### config.mk
export PLATFORM = ihp-sg13g2
export DESIGN_NAME = cut_sweep_ctrl
export DESIGN_NICKNAME = d
export VERILOG_FILES = /design/src/rtl/cut_sweep_ctrl.sv
export SDC_FILE = /design/constraint.sdc
export NUM_CORES = 1
export LEC_CHECK = 0
export ABC_CLOCK_PERIOD_IN_PS = 2510
export BUFFER_PORTS_ARGS = -buffer_cell sg13g2_buf_2
export CAP_MARGIN = 20
export CORE_MARGIN = 17
export CORE_UTILIZATION = 65
export CTS_CLUSTER_DIAMETER = 120
export DETAILED_ROUTE_END_ITERATION = 12
export PLACE_DENSITY = 0.87
export SYNTH_ARGS = -nofsm -noshare
export SYNTH_HDL_FRONTEND = slang
export SYNTH_SLANG_ARGS = --single-unit
### constraint.sdc
create_clock -name clk -period 2.51 [get_ports clk]
set_input_delay 0.251 -clock clk [delete_from_list [all_inputs] [get_ports clk]]
set_output_delay 0.251 -clock clk [all_outputs]
set_load 0.005 [all_outputs]
### src/rtl/cut_sweep_ctrl.sv
// cut_sweep_ctrl: steps a small combinational CUT through its input space
// (or one chosen vector), waits a programmable settle time per vector, then
// records the CUT outputs in a truth-table RAM and folds them into a MISR.
module cut_sweep_ctrl #(
   parameter int                N_IN   = 6,
   parameter int                N_OUT  = 4,
   parameter int                SETTLE = 2,
   parameter int                SIG_W  = 16,
   parameter logic [SIG_W-1:0]  POLY   = 16'h1021
) (
   input  logic              clk,
   input  logic              rst,
   input  logic              start,
   input  logic              mode,
   input  logic [N_IN-1:0]   vec_in,
   input  logic              abort,
   output logic [N_IN-1:0]   cut_x,
   input  logic [N_OUT-1:0]  cut_f,
   output logic              busy,
   output logic              done,
   output logic [SIG_W-1:0]  signature,
   input  logic [N_IN-1:0]   rd_addr,
   output logic [N_OUT-1:0]  rd_data
);

   localparam int              DEPTH  = 2 ** N_IN;
   localparam logic [N_IN-1:0] LAST_X = '1;
   localparam logic [N_IN-1:0] ONE_X  = N_IN'(1);
   localparam logic [7:0]      RELOAD = 8'(SETTLE - 1);

   typedef enum logic [1:0] {
      S_IDLE,
      S_SETTLE,
      S_CAPTURE,
      S_DONE
   } state_t;

   state_t            state_q, state_d;
   logic [7:0]        cnt_q, cnt_d;
   logic [N_IN-1:0]   cut_x_q, cut_x_d;
   logic              mode_q, mode_d;
   logic [SIG_W-1:0]  sig_q, sig_d;
   logic [N_OUT-1:0]  rd_data_q, rd_data_d;
   logic [SIG_W-1:0]  misr_next;
   logic              cap_we;

   // Truth-table storage; deliberately not reset so captured data survives aborts and resets.
   logic [N_OUT-1:0]  tt_mem [DEPTH];

   // One MISR step: shift left, fold the polynomial when the MSB falls out, inject the CUT outputs.
   always_comb begin
      misr_next = {sig_q[SIG_W-2:0], 1'b0}
                ^ (sig_q[SIG_W-1] ? POLY : '0)
                ^ SIG_W'(cut_f);
   end

   // Next-state logic for the sweep sequencer and its datapath registers.
   always_comb begin
      state_d = state_q;
      cnt_d   = cnt_q;
      cut_x_d = cut_x_q;
      mode_d  = mode_q;
      sig_d   = sig_q;
      cap_we  = 1'b0;
      case (state_q)
         S_IDLE: begin
            // abort wins over a coincident start
            if (start && !abort) begin
               state_d = S_SETTLE;
               mode_d  = mode;
               cut_x_d = mode ? vec_in : '0;
               sig_d   = '0;
               cnt_d   = RELOAD;
            end
         end
         S_SETTLE: begin
            if (abort) begin
               state_d = S_IDLE;
               cut_x_d = '0;
            end else if (cnt_q == 8'd0) begin
               state_d = S_CAPTURE;
            end else begin
               cnt_d = cnt_q - 8'd1;
            end
         end
         S_CAPTURE: begin
            // an abort here drops the pending capture: only completed vectors are recorded
            if (abort) begin
               state_d = S_IDLE;
               cut_x_d = '0;
            end else begin
               cap_we = 1'b1;
               sig_d  = misr_next;
               if (mode_q || (cut_x_q == LAST_X)) begin
                  state_d = S_DONE;
               end else begin
                  cut_x_d = cut_x_q + ONE_X;
                  cnt_d   = RELOAD;
                  state_d = S_SETTLE;
               end
            end
         end
         S_DONE: begin
            // cut_x keeps the last vector; start and abort have no effect here
            state_d = S_IDLE;
         end
         default: begin
            state_d = S_IDLE;
         end
      endcase
   end

   // Sequencer and datapath registers.
   always_ff @(posedge clk or posedge rst) begin
      if (rst) begin
         state_q <= S_IDLE;
         cnt_q   <= 8'd0;
         cut_x_q <= '0;
         mode_q  <= 1'b0;
         sig_q   <= '0;
      end else begin
         state_q <= state_d;
         cnt_q   <= cnt_d;
         cut_x_q <= cut_x_d;
         mode_q  <= mode_d;
         sig_q   <= sig_d;
      end
   end

   // Capture port of the truth table: the vector is stable for the whole window, so index by cut_x_q.
   always_ff @(posedge clk) begin
      if (cap_we) begin
         tt_mem[cut_x_q] <= cut_f;
      end
   end

   // Read port address decode; a same-cycle capture is not forwarded, so old data is returned.
   always_comb begin
      rd_data_d = tt_mem[rd_addr];
   end

   // Registered read data, one cycle after the address.
   always_ff @(posedge clk or posedge rst) begin
      if (rst) begin
         rd_data_q <= '0;
      end else begin
         rd_data_q <= rd_data_d;
      end
   end

   assign cut_x     = cut_x_q;
   assign busy      = (state_q == S_SETTLE) || (state_q == S_CAPTURE);
   assign done      = (state_q == S_DONE);
   assign signature = sig_q;
   assign rd_data   = rd_data_q;

endmodule

Word level (Yosys, flattened, before mapping) --
Memory sizes are Yosys's and may differ from the RTL's. A register that Yosys moved wholly into a read port is not among the register bits. Cells that the tools add are included.
Operators by class: add/sub/neg operators 2, equality and inequality tests 12, mux-type cells 26, bitwise logic cells 2, reductions and logical operators 13
Operators with widths (number):
- $mux 8 | 5
- $mux 16 | 2
- $pmux 16 s2 | 1
- $mux 6 | 5
- $pmux 8 s3 | 1
- $pmux 6 s3 | 1
- $xor 16x13->16 | 1
- $xor 16x4->16 | 1
- $mux 13 | 1
- $ne 2x2->1 const B | 6
- $mux 2 | 5
- $logic_not 8->1 | 1
- $pmux 2 s4 | 1
- $sub 8x1->8 const B | 1
- $add 6x1->6 const B | 1
- $eq 6x6->1 const B | 1
- $ne 3x3->1 const B | 2
- $reduce_and 6->1 | 1
- $eq 2x2->1 const B | 2
- $mux 1 | 4
- $reduce_and 2->1 | 2
- $reduce_and 4->1 | 1
- $reduce_and 3->1 | 1
- $reduce_bool 3->1 | 1
- other kinds (6) | 7
Storage, ports and cells: register bits after elaboration 33, bits in writable memories 256, input bits 21, output and inout bits 28, logic and storage cells 61, memories 1
Memory list:
- tt_mem | depth 64, bits a word 4, rd ports 1, clocked after memory_dff 1, write ports 1, RTL line 48 | logic [N_OUT-1:0] tt_mem [DEPTH];

Logic depth before layout (Yosys ltp) --
Gate-level depths: netlist (run 1).
depth in word-level cells 5, gate-level depth with buffers 8, gate-level depth less buffers 5

Least setup slack after synthesis (run 1) --
Ideal clock, no wire load.
kind in2reg, start point input port rd_addr[2], end point register rd_data_q[1], in the netlist rd_data[1], read port of tt_mem, setup time 0.119 ns, arrival time 1.201 ns, required time 2.391 ns, slack 1.190 ns, cell stages on the path 6, path buffers 2, cells stage by stage buf_4 > buf_2 > mux4_1 > mux4_1 > nand2b_1 > a21o_1
RTL lines:
- start, declared | RTL line 22 | input logic [N_IN-1:0] rd_addr,
- end, declared | RTL line 43 | logic [N_OUT-1:0] rd_data_q, rd_data_d;

Final worst setup path (run 1) --
start point register state_q[1], end point memory tt_mem[23][0]
On the way: cells in the longest elaborated chain, start to end 4
Ends and longest elaborated chain:
- start, declared | RTL line 38 | state_t state_q, state_d;
- start signal, assigned | RTL line 122 | state_q <= state_d;
- $eq 2x2->1 | RTL line 65 | case (state_q)
- $mux 1 | RTL line 65
- $mux 1 | RTL line 132 | if (cap_we) begin
- $mux 1 (implied by the code) | RTL line 133 | tt_mem[cut_x_q] <= cut_f;
- end, declared | RTL line 48
No other way between the ends.

==> results of run 1 <==
## power by group
part | internal (mW) | total (mW) | switching, mW
registers | 6.55 | 6.63 | 0.0839
logic | 0.335 | 0.817 | 0.482
clock network | 2.60 | 3.95 | 1.35
total | 9.48 | 11.4 | 1.91
## critical path, stage by stage (launching register included)
cell and delay [ns]:
dfrbpq_1 0.18, buf_1 0.16, nand2b_1 0.16, nor4_2 0.29, nand2b_1 0.41, nor2_2 0.23
mux2_1 0.21
## flip-flops by register name, summed over array words and instances, names as in the netlist
register   flops
mode_q         1
tt_mem       256
rd_data        4
state_q        2
cut_x          6
signature     16
cnt_q          8
## Yosys cell counts
library cell	n	area (um^2)
nor2b_1	10	90.7
and2_1	11	99.8
and3_1	3	38.1
xnor2_1	6	87.1
buf_8	5	118
dfrbpq_1	293	14400
or3_1	2	25.4
nand4_1	3	32.7
mux4_1	68	2590
a221oi_1	5	72.6
nor2_1	27	196
nor3_2	2	32.7
nand2_1	23	167
mux2_1	272	4940
buf_1	49	356
or4_1	1	14.5
buf_4	10	145
and4_1	3	43.5
nor2b_2	2	25.4
nand2_2	43	468
nor4_2	2	43.5
tiehi	1	7.26
buf_2	23	209
o21ai_1	30	272
nand2b_2	1	14.5
nand3_1	17	154
a21o_1	11	140
a21oi_1	17	154
nand2b_1	21	191
nor2_2	15	163
or2_1	3	27.2
inv_1	29	158
nor3_1	14	127
nor4_1	2	21.8
a22oi_1	12	130
## final timing paths
path | depth (start not counted) | slack (ns) | startpoint | to
max | 6 | 0.74 | state_q[1]$_DFFE_PP0P_ | tt_mem[23][0]$_DFFE_PP_
min | 2 | 0.14 | abort | state_q[1]$_DFFE_PP0P_
max reg2reg | 6 | 0.74 | state_q[1]$_DFFE_PP0P_ | tt_mem[23][0]$_DFFE_PP_
min reg2reg | 2 | 0.28 | cnt_q[7]$_DFFE_PP0P_ | cnt_q[7]$_DFFE_PP0P_
max in group asynchronous | 4 | 1.80 | rst | cut_x[2]$_DFFE_PP0P_
min in group asynchronous | 2 | 0.24 | rst | signature[13]$_DFFE_PP0P_
## through the flow
stage | util | hold WS, ns | power, mW | setup WS [ns] | cells
after floorplan | - | 0.255 | 7.29 | 1.19 | 1291
after global placement | 0.715 | 0.266 | 7.45 | 0.732 | 1349
after detailed placement | 0.715 | 0.269 | 7.47 | 0.699 | 1349
after CTS | 0.768 | 0.115 | 11.4 | 0.795 | 1399
after global routing | 0.768 | 0.117 | 11.7 | 0.662 | 1399
final | 0.768 | 0.136 | 11.4 | 0.740 | 1399
## logic make-up (layout without fill, tap and decap cells)
logic type / count (synthesis) / after routing / share of synthesized area
AO/OA/AOI/OAI: 75 / 75 / 0.0299
XOR/XNOR: 6 / 6 / 0.00339
buffers and inverters: 116 / 224 / 0.0383
flip-flops: 293 / 293 / 0.558
multiplexers: 340 / 340 / 0.293
other: 1 / 256 / 0.000282
AND/OR/NAND/NOR: 205 / 205 / 0.0769
## metal layers
metal	vias to the layer above	share of wire	GRT usage
Metal1	4503	-	-
Metal2	4157	0.54	0.291
Metal3	251	0.42	0.171
Metal4	0	0.041	0.00450
Metal5	-	0	0
## final cells by class
class | count | share of cell area
multi-input combinational | 626 | 0.346
sequential | 293 | 0.480
tie | 256 | 0.0621
clock buffer | 50 | 0.0685
timing repair buffer | 145 | 0.0384
inverter | 29 | 0.00527
==> flow_metrics.py, run 1 <==
metrics = {
    "die": {
        "num_rows": 52,
        "die_y_um": 233,
        "start_util": 0.660,
        "die_w_um": 233,
        "die-area_um2": 54200,
        "core_um2": 39000,
        "io_pins": 49,
        "taps": 0,
    },
    "clock_tree": {
        "cts.sinks": 293,
        "cts_made_buffers": 46,
        "clk_latency_ns": 0.31,
        "root_buffer": "buf_8",
        "ctsHoldBuffers": 0,
        "cts_setup_buffers": 0,
        "cts_max_level": 3,
        "tritoncts": "built",
        "clk_path_buf_depth": 3,
        "ctsResizeCount": 0,
        "path_clk_slew_ns": 0.03,
    },
    "detailed_routing": {
        "route.detailed.drc": 0,
        "metal2_length_mm": 24.8,
        "ant_nets": 0,
        "viasPerCell": 6.37,
        "routed_wl_mm": 46.4,
        "wire_per_inst_um": 33.2,
        "wl_metal3_mm": 19.6,
        "firstDrtPassIters": 4,
        "vias": 8911,
        "drt_iter0_markers": 562,
        "routed-wl-metal4_mm": 1.92,
    },
    "timing": {
        "worst_pin_slew_ns": 0.650,
        "drv_slew": 0,
        "max-slew-margin-rel": 0.741,
        "setup_violations": 0,
        "max_freq_mhz": 565,
        "period_minus_slack_ns": 1.77,
        "finalCritPeriodShare": 0.705,
        "hold_viol": 0,
        "rsz0062_at_grt": "no",
        "setup_tns_ns": 0,
        "finalClockSkew_ns": 0.00729,
        "drv_fanout": 0,
    },
    "critical_path": {
        "cp.required_ns": 2.69,
        "critPathKind": "reg2reg",
        "worstSetupEndpointType": "register",
        "critPathArrivalTime_ns": 1.95,
        "crit_fanout": 8,
        "worstSetupStartpointType": "register",
    },
    "layout": {
        "multi_input_area_um2": 10400,
        "stdcell_area_um2": 29900,
        "fillers": 1405,
        "nets": 1418,
        "diodes": 0,
        "layout_commonest_cell": "dfrbpq_1",
        "most-common-layout-cells": "dfrbpq_1, mux2_1, tiehi, buf_1, mux4_1",
        "area_delta_synth_final_pct": 16.4,
        "drive_gt1_frac": 0.121,
        "regArea_um2": 14400,
    },
    "flow_run": {
        "maxCapViolations": 0,
    },
    "global_routing": {
        "grt_max_degree": 9,
        "overflow": 0,
        "grt.total_usage": 0.113,
        "grt_first_pass_wirelength_mm": 71.0,
        "antenna_found_initial": 0,
        "grt_pass1_vias": 9467,
    },
    "hold_path": {
        "hp-class": "in2reg",
    },
    "yosys": {
        "syn_inst": 1036,
        "synth_area_per_cell_um2": 24.8,
        "yosysWarnings": 1,
        "ys_seq_elements": 293,
        "ys_types": 35,
        "synth_area_um2": 25700,
        "ys_seq_area_frac": 0.558,
    },
    "placement": {
        "gp_congestion": 0.517,
        "io_buffers": 48,
        "dp_hpwl_mm": 35.1,
        "detailed_place.area_um2": 27900,
    },
    "status": {
        "run_status": "complete, no violations",
    },
    "pwr": {
        "peakVddDrop_mv": 4.53,
        "leakage_nw": 785,
        "p_per_area_nw_per_um2": 381,
    },
}
No activity file was read; power rests on OpenSTA's default activity.
==> inputs of run 2 (changes only) <==
==> config.mk (replaced) <==
export PLATFORM = ihp-sg13g2
export DESIGN_NAME = cut_sweep_ctrl
export DESIGN_NICKNAME = d
export VERILOG_FILES = /design/src/rtl/cut_sweep_ctrl.sv
export SDC_FILE = /design/constraint.sdc
export NUM_CORES = 1
export LEC_CHECK = 0
export ABC_AREA = 1
export ABC_CLOCK_PERIOD_IN_PS = 1600
export BUFFER_PORTS_ARGS = -buffer_cell sg13g2_buf_2
export CAP_MARGIN = 20
export CORE_MARGIN = 17
export CORE_UTILIZATION = 55
export CTS_CLUSTER_DIAMETER = 120
export DETAILED_ROUTE_END_ITERATION = 12
export PLACE_DENSITY = 0.78
export SYNTH_ARGS = -nofsm -noshare
export SYNTH_HDL_FRONTEND = slang
export SYNTH_SLANG_ARGS = --single-unit
==> constraint.sdc (replaced) <==
create_clock -name clk -period 1.6 [get_ports clk]
set_input_delay 0.16 -clock clk [delete_from_list [all_inputs] [get_ports clk]]
set_output_delay 0.16 -clock clk [all_outputs]
set_load 0.005 [all_outputs]
==> run 2 against run 1 <==
Clock skew is essentially flat; total power grew 68%; via count grew 44%; sequential power grew 66%; global-route usage shrank 0.78 points; clock-buffer cell count is the same; final cell count grew 58%; highest routed layer unchanged; synthesized cell count grew 72%; combinational power grew 140%; critical path depth grew 4; largest power group unchanged.
==> flow_metrics.py, run 2 <==
metrics = {
    "layout": {
        "regArea_um2": 14400,
        "diodes": 0,
        "instances_no_fill": 2204,
        "stdcell_area_um2": 31500,
        "nets": 2223,
        "layout_commonest_cell": "nand2_1",
        "most-common-layout-cells": "nand2_1, o21ai_1, dfrbpq_1, tiehi, nand3_1",
        "largest-register": "tt_mem",
        "multi_input_area_um2": 10700,
        "largest_register_ffs": 256,
        "drive_gt1_frac": 0.0975,
        "area_delta_synth_final_pct": 17.9,
        "fillers": 2346,
    },
    "yosys": {
        "synth_top_area_frac": 0.537,
        "yosysWarnings": 1,
        "synth_commonest_cells": "nand2_1, o21ai_1, dfrbpq_1, nand3_1, inv_1",
        "synth_top_area_cell": "dfrbpq_1",
        "netlist_top_cells_area": "dfrbpq_1, nand2_1, o21ai_1, nand3_1, nand2_2",
        "synth_area_um2": 26800,
        "ys_seq_elements": 293,
        "synth_area_per_cell_um2": 15.0,
        "ys_types": 26,
        "syn_inst": 1778,
        "synth_ff_type": "dfrbpq_1",
        "ys_seq_area_frac": 0.537,
        "synth.most_common_cell": "nand2_1",
    },
    "detailed_routing": {
        "wire_per_inst_um": 23.7,
        "ant_nets": 0,
        "routed_wl_mm": 52.1,
        "route.detailed.drc": 0,
        "vias": 12809,
        "drt_iter0_markers": 919,
        "firstDrtPassIters": 4,
        "viasPerCell": 5.81,
    },
    "clock_tree": {
        "root_buffer": "buf_8",
        "path_clk_slew_ns": 0.02,
        "tritoncts": "built",
        "clk_path_buf_depth": 3,
        "cts_max_level": 3,
        "cts_made_buffers": 46,
        "ctsHoldBuffers": 0,
        "clk_latency_ns": 0.31,
        "cts.sinks": 293,
    },
    "die": {
        "start_util": 0.565,
        "taps": 0,
        "io_pins": 49,
        "die_w_um": 255,
        "core_um2": 47400,
        "die-area_um2": 64800,
        "num_rows": 57,
        "die_y_um": 255,
    },
    "critical_path": {
        "path_depth": 10,
        "critPathBufInv": 5,
        "rr_worst_depth": 10,
        "crit_chain": "inv_2, nor2_2, inv_4, nor2_2, inv_2, buf_1, nor2b_1, buf_2, nand2_2, o21ai_1",
        "slowest_delay_ns": 0.21,
        "cp.required_ns": 1.77,
        "slowest_stage": "dfrbpq_1",
        "worstSetupStartpointType": "register",
        "crit_family": "buffers and inverters",
        "critPathKind": "reg2reg",
        "critPathArrivalTime_ns": 1.62,
        "crit_fanout": 8,
        "r2r_setup_slack_ns": 0.15,
        "worstSetupEndpointType": "register",
    },
    "timing": {
        "drv_slew": 0,
        "worst_pin_slew_ns": 0.363,
        "max_freq_mhz": 692,
        "hold_viol": 0,
        "drv_fanout": 0,
        "period_minus_slack_ns": 1.45,
        "max-slew-margin-rel": 0.855,
        "setup_ws_ns": 0.155,
        "rsz0062_at_grt": "no",
        "setup_tns_ns": 0,
        "finalCritPeriodShare": 0.903,
        "setup_violations": 0,
        "finalClockSkew_ns": 0.00732,
    },
    "pwr": {
        "peakVddDrop_mv": 32.1,
        "p_per_area_nw_per_um2": 607,
        "leakage_nw": 1160,
    },
    "hold_path": {
        "worstHoldPathCells": 3,
        "hp-class": "in2reg",
    },
    "global_routing": {
        "grt.total_usage": 0.106,
        "grt_max_degree": 9,
        "antenna_found_initial": 0,
        "grt_first_pass_wirelength_mm": 81.8,
        "overflow": 0,
        "grt_pass1_vias": 12450,
    },
    "placement": {
        "dp_cells": 2147,
        "io_buffers": 48,
        "detailed_place.area_um2": 29400,
        "place_ws_ns": 0.131,
        "dp_hpwl_mm": 39.2,
        "gp_congestion": 0.535,
    },
    "flow_run": {
        "maxCapViolations": 0,
    },
    "status": {
        "run_status": "complete, no violations",
    },
}
==> run 2: changes by cell type in the layout (fill, tap and decap cells not counted), sizes merged, moves of 80 or more <==
| cell | before | now |
|---|---|---|
| o21ai | 30 | 301 |
| nand2 | 66 | 585 |
| buf | 195 | 279 |
| nand3 | 17 | 194 |
| inv | 29 | 109 |
| mux2 | 272 | 0 |
==> run 2: per-stage QoR <==
step	utilization	power, mW	hold WS, ns
finish	0.666	19.1	0.0478
global route	0.666	19.7	0.0368
CTS	0.664	19.1	0.0202
detailed placement	0.621	13.0	0.280
global placement	0.621	12.9	0.274
floorplan	-	12.4	0.257
==> run 2: metal layers <==
layer / global-route usage / vias up / routed length [um]
Metal5: 0 / - / 0
Metal1: - / 6635 / -
Metal3: 0.170 / 347 / 23600
Metal4: 0.00173 / 0 / 2070
Metal2: 0.260 / 5827 / 26400
==> run 2: layout make-up <==
| cell class | count | area share |
|---|---|---|
| flip-flops and latches | 293 | 0.455 |
| repair buffers | 229 | 0.0621 |
| tie cells | 256 | 0.0589 |
| multi-input cells | 1267 | 0.340 |
| inverters | 109 | 0.0194 |
| clock buffers | 50 | 0.0650 |
==> run 2: report_power, final <==
part	internal, mW	switching, mW
logic	0.655	1.27
registers	10.7	0.295
clock network	4.08	2.12
==> run 2: worst register-to-register path, stage delays in order, from the launching register on <==
cell and delay [ns]:
dfrbpq_1 0.21, inv_2 0.04, nor2_2 0.14, inv_4 0.05, nor2_2 0.08, inv_2 0.09
buf_1 0.12, nor2b_1 0.07, buf_2 0.20, nand2_2 0.18, o21ai_1 0.13
==> run 2: worst paths after layout <==
path                                         startpoint                        end
worst min register to register  tt_mem[25][3]$_DFFE_PP_    tt_mem[25][3]$_DFFE_PP_
worst max-delay path             state_q[1]$_DFFE_PP0P_    tt_mem[62][1]$_DFFE_PP_
max in group asynchronous                           rst       rd_data[1]$_DFF_PP0_
min in group asynchronous                           rst  signature[15]$_DFFE_PP0P_
worst max register to register   state_q[1]$_DFFE_PP0P_    tt_mem[62][1]$_DFFE_PP_
worst min-delay path                               mode         mode_q$_DFFE_PP0P_
==> run 2: cells by family after synthesis <==
logic type / Yosys count / share of synthesized area
simple gates: 912 / 0.278
compound gates: 348 / 0.118
other cells: 1 / 0.000271
flops: 293 / 0.537
buf+inv: 217 / 0.0628
xor+xnor: 7 / 0.00380
==> run 2: repair_timing <==
item                                    in CTS  in global routing
endpoints found under the setup margin       0                 22
setup buffers                                0                  7
resized for setup                            0                  4
endpoints found under the hold margin        0                  0
==> inputs of run 3 (changes only) <==
--- a/config.mk
+++ b/config.mk
@@ -9,11 +9,13 @@
 export ABC_CLOCK_PERIOD_IN_PS = 1600
 export BUFFER_PORTS_ARGS = -buffer_cell sg13g2_buf_2
 export CAP_MARGIN = 20
+export CELL_PAD_IN_SITES_DETAIL_PLACEMENT = 1
+export CELL_PAD_IN_SITES_GLOBAL_PLACEMENT = 2
 export CORE_MARGIN = 17
-export CORE_UTILIZATION = 55
+export CORE_UTILIZATION = 37
 export CTS_CLUSTER_DIAMETER = 120
 export DETAILED_ROUTE_END_ITERATION = 12
-export PLACE_DENSITY = 0.78
+export PLACE_DENSITY_LB_ADDON = 0.1
 export SYNTH_ARGS = -nofsm -noshare
 export SYNTH_HDL_FRONTEND = slang
 export SYNTH_SLANG_ARGS = --single-unit
==> run 3 against run 2 <==
Combinational power grew 5%; clock-buffer cell count is the same; flip-flop and latch count is the same; clock power grew 2%; routed wire length grew 20%; non-clock buffer count grew 5; critical path depth shrank 4; die area grew 42%; maximum frequency grew 2.0%; total power grew 1.2%; clock skew grew 0.0037 ns.
==> flow_metrics.py, run 3 (same netlist as run 2, synthesis figures left out) <==
metrics = {
    "layout": {
        "nets": 2228,
        "multi_input_area_um2": 10700,
        "drive_gt1_frac": 0.114,
        "instances_no_fill": 2209,
        "most-common-layout-cells": "nand2_1, o21ai_1, dfrbpq_1, tiehi, nand3_1",
        "largest-register": "tt_mem",
        "regArea_um2": 14400,
        "largest_register_ffs": 256,
        "final_util": 0.448,
        "fillers": 4999,
        "area_delta_synth_final_pct": 18.8,
        "layout_commonest_cell": "nand2_1",
        "diodes": 0,
    },
    "placement": {
        "place_ws_ns": 0.0278,
        "dp_hpwl_mm": 47.4,
        "gp_congestion": 0.491,
        "io_buffers": 48,
        "dp_cells": 2158,
    },
    "flow_run": {
        "maxCapViolations": 0,
    },
    "global_routing": {
        "antenna_found_initial": 0,
        "grt_pass1_vias": 13651,
        "metal3_usage": 0.155,
        "overflow": 0,
        "use_metal4": 0.00102,
        "grt_max_degree": 9,
        "busiest_layer": "Metal2",
        "grt.total_usage": 0.0900,
        "grt_first_pass_wirelength_mm": 96.4,
        "use_metal2": 0.209,
    },
    "detailed_routing": {
        "viasPerCell": 5.65,
        "ant_nets": 0,
        "wl_metal3_mm": 30.0,
        "firstDrtPassIters": 5,
        "routed_wl_mm": 62.7,
        "routed-wl-metal4_um": 665,
        "wire_per_inst_um": 28.4,
        "vias": 12478,
        "drt_iter0_markers": 529,
        "route.detailed.drc": 0,
        "metal2_length_mm": 32.1,
    },
    "pwr": {
        "p_clk_frac": 0.326,
        "swShare": 0.200,
        "leakage_nw": 2400,
        "peakVddDrop_mv": 33.7,
        "combPwrFrac": 0.105,
        "switchingPower_mw": 3.87,
        "p_per_area_nw_per_um2": 609,
        "seqPwrFrac": 0.568,
        "power.internal_mw": 15.5,
    },
    "timing": {
        "setup_tns_ns": 0,
        "max_freq_mhz": 706,
        "max-slew-margin-rel": 0.862,
        "worst_pin_slew_ns": 0.346,
        "rsz0062_at_grt": "no",
        "period_minus_slack_ns": 1.42,
        "drv_fanout": 0,
        "setup_violations": 0,
        "finalCritPeriodShare": 0.886,
        "hold_viol": 0,
        "setup_ws_ns": 0.183,
        "finalClockSkew_ns": 0.0110,
        "hold_ws_ns": 0.0475,
        "drv_slew": 0,
    },
    "die": {
        "core_um2": 71000,
        "num_rows": 70,
        "die-area_um2": 91700,
        "die_w_um": 303,
        "taps": 0,
        "die_y_um": 303,
        "io_pins": 49,
        "start_util": 0.377,
    },
    "clock_tree": {
        "clk_latency_ns": 0.33,
        "cts_max_level": 3,
        "root_buffer": "buf_8",
        "cts_setup_buffers": 0,
        "cts_made_buffers": 46,
        "path_clk_slew_ns": 0.03,
        "clk_path_buf_depth": 3,
        "tritoncts": "built",
        "cts.sinks": 293,
    },
    "critical_path": {
        "crit_fanout": 8,
        "critPathArrivalTime_ns": 1.61,
        "critPathKind": "reg2reg",
        "worstSetupStartpointType": "register",
        "cp.required_ns": 1.80,
        "worstSetupEndpointType": "register",
    },
    "status": {
        "run_status": "complete, no violations",
    },
    "hold_path": {
        "hp-class": "in2reg",
    },
}
-- run 3: cell count changes in the layout (fill, tap and decap cells not counted), sizes merged --
| cell | before | now |
|---|---|---|
| dlygate4sd3 | 0 | 1 |
| buf | 279 | 283 |
-- run 3: area by class of cell --
type                    instances  share of cell area
clock buffers                  50              0.0645
inverters                     109              0.0192
multi-input cells            1267               0.337
flip-flops and latches        293               0.452
tie cells                     256              0.0585
repair buffers                234              0.0689
-- run 3: through the flow --
step           power, mW  instance area, um^2
4_1_cts             19.5                31800
3_3_place_gp        13.1                29700
2_1_floorplan       12.4                28600
6_report            19.4                31800
3_5_place_dp        13.1                29700
5_1_grt             20.1                31800
-- run 3: layer usage --
metal | vias up | part of all wire
Metal5 | - | 0
Metal4 | 0 | 0.011
Metal3 | 86 | 0.48
Metal2 | 5750 | 0.51
Metal1 | 6642 | -
-- run 3: critical path: stages (launching register included) --
cell	delay, ns
dfrbpq_1	0.27
inv_2	0.11
nor3_1	0.21
buf_1	0.32
nand2_2	0.23
nand2_1	0.09
o21ai_1	0.06
-- run 3: power by group through the flow --
| stage | Sequential (mW) | Clock (mW) | Combinational, mW |
|---|---|---|---|
| floorplan | 11.0 | 0 | 1.48 |
| global placement | 11.1 | 0 | 2.00 |
| detailed placement | 11.1 | 0 | 2.04 |
| CTS | 11.0 | 6.42 | 2.05 |
| global route | 11.1 | 6.68 | 2.34 |
| finish | 11.0 | 6.32 | 2.03 |
-- run 3: final timing paths --
check,start,to,slack (ns),depth (start not counted)
max in group asynchronous,rst,signature[9]$_DFFE_PP0P_,1.05,4
max reg2reg,cut_x[3]$_DFFE_PP0P_,tt_mem[63][3]$_DFFE_PP_,0.18,6
min reg2reg,tt_mem[24][2]$_DFFE_PP_,tt_mem[24][2]$_DFFE_PP_,0.29,2
max,cut_x[3]$_DFFE_PP0P_,tt_mem[63][3]$_DFFE_PP_,0.18,6
min,rd_addr[5],rd_data[3]$_DFF_PP0_,0.05,3
min in group asynchronous,rst,state_q[1]$_DFFE_PP0P_,0.06,2
-- run 3: what timing repair did --
| action | 4_1_cts | 5_1_grt |
|---|---|---|
| resized for setup | 0 | 3 |
| setup endpoints to repair | 0 | 18 |
| hold buffers | 1 | 0 |
| hold endpoints to repair | 1 | 0 |
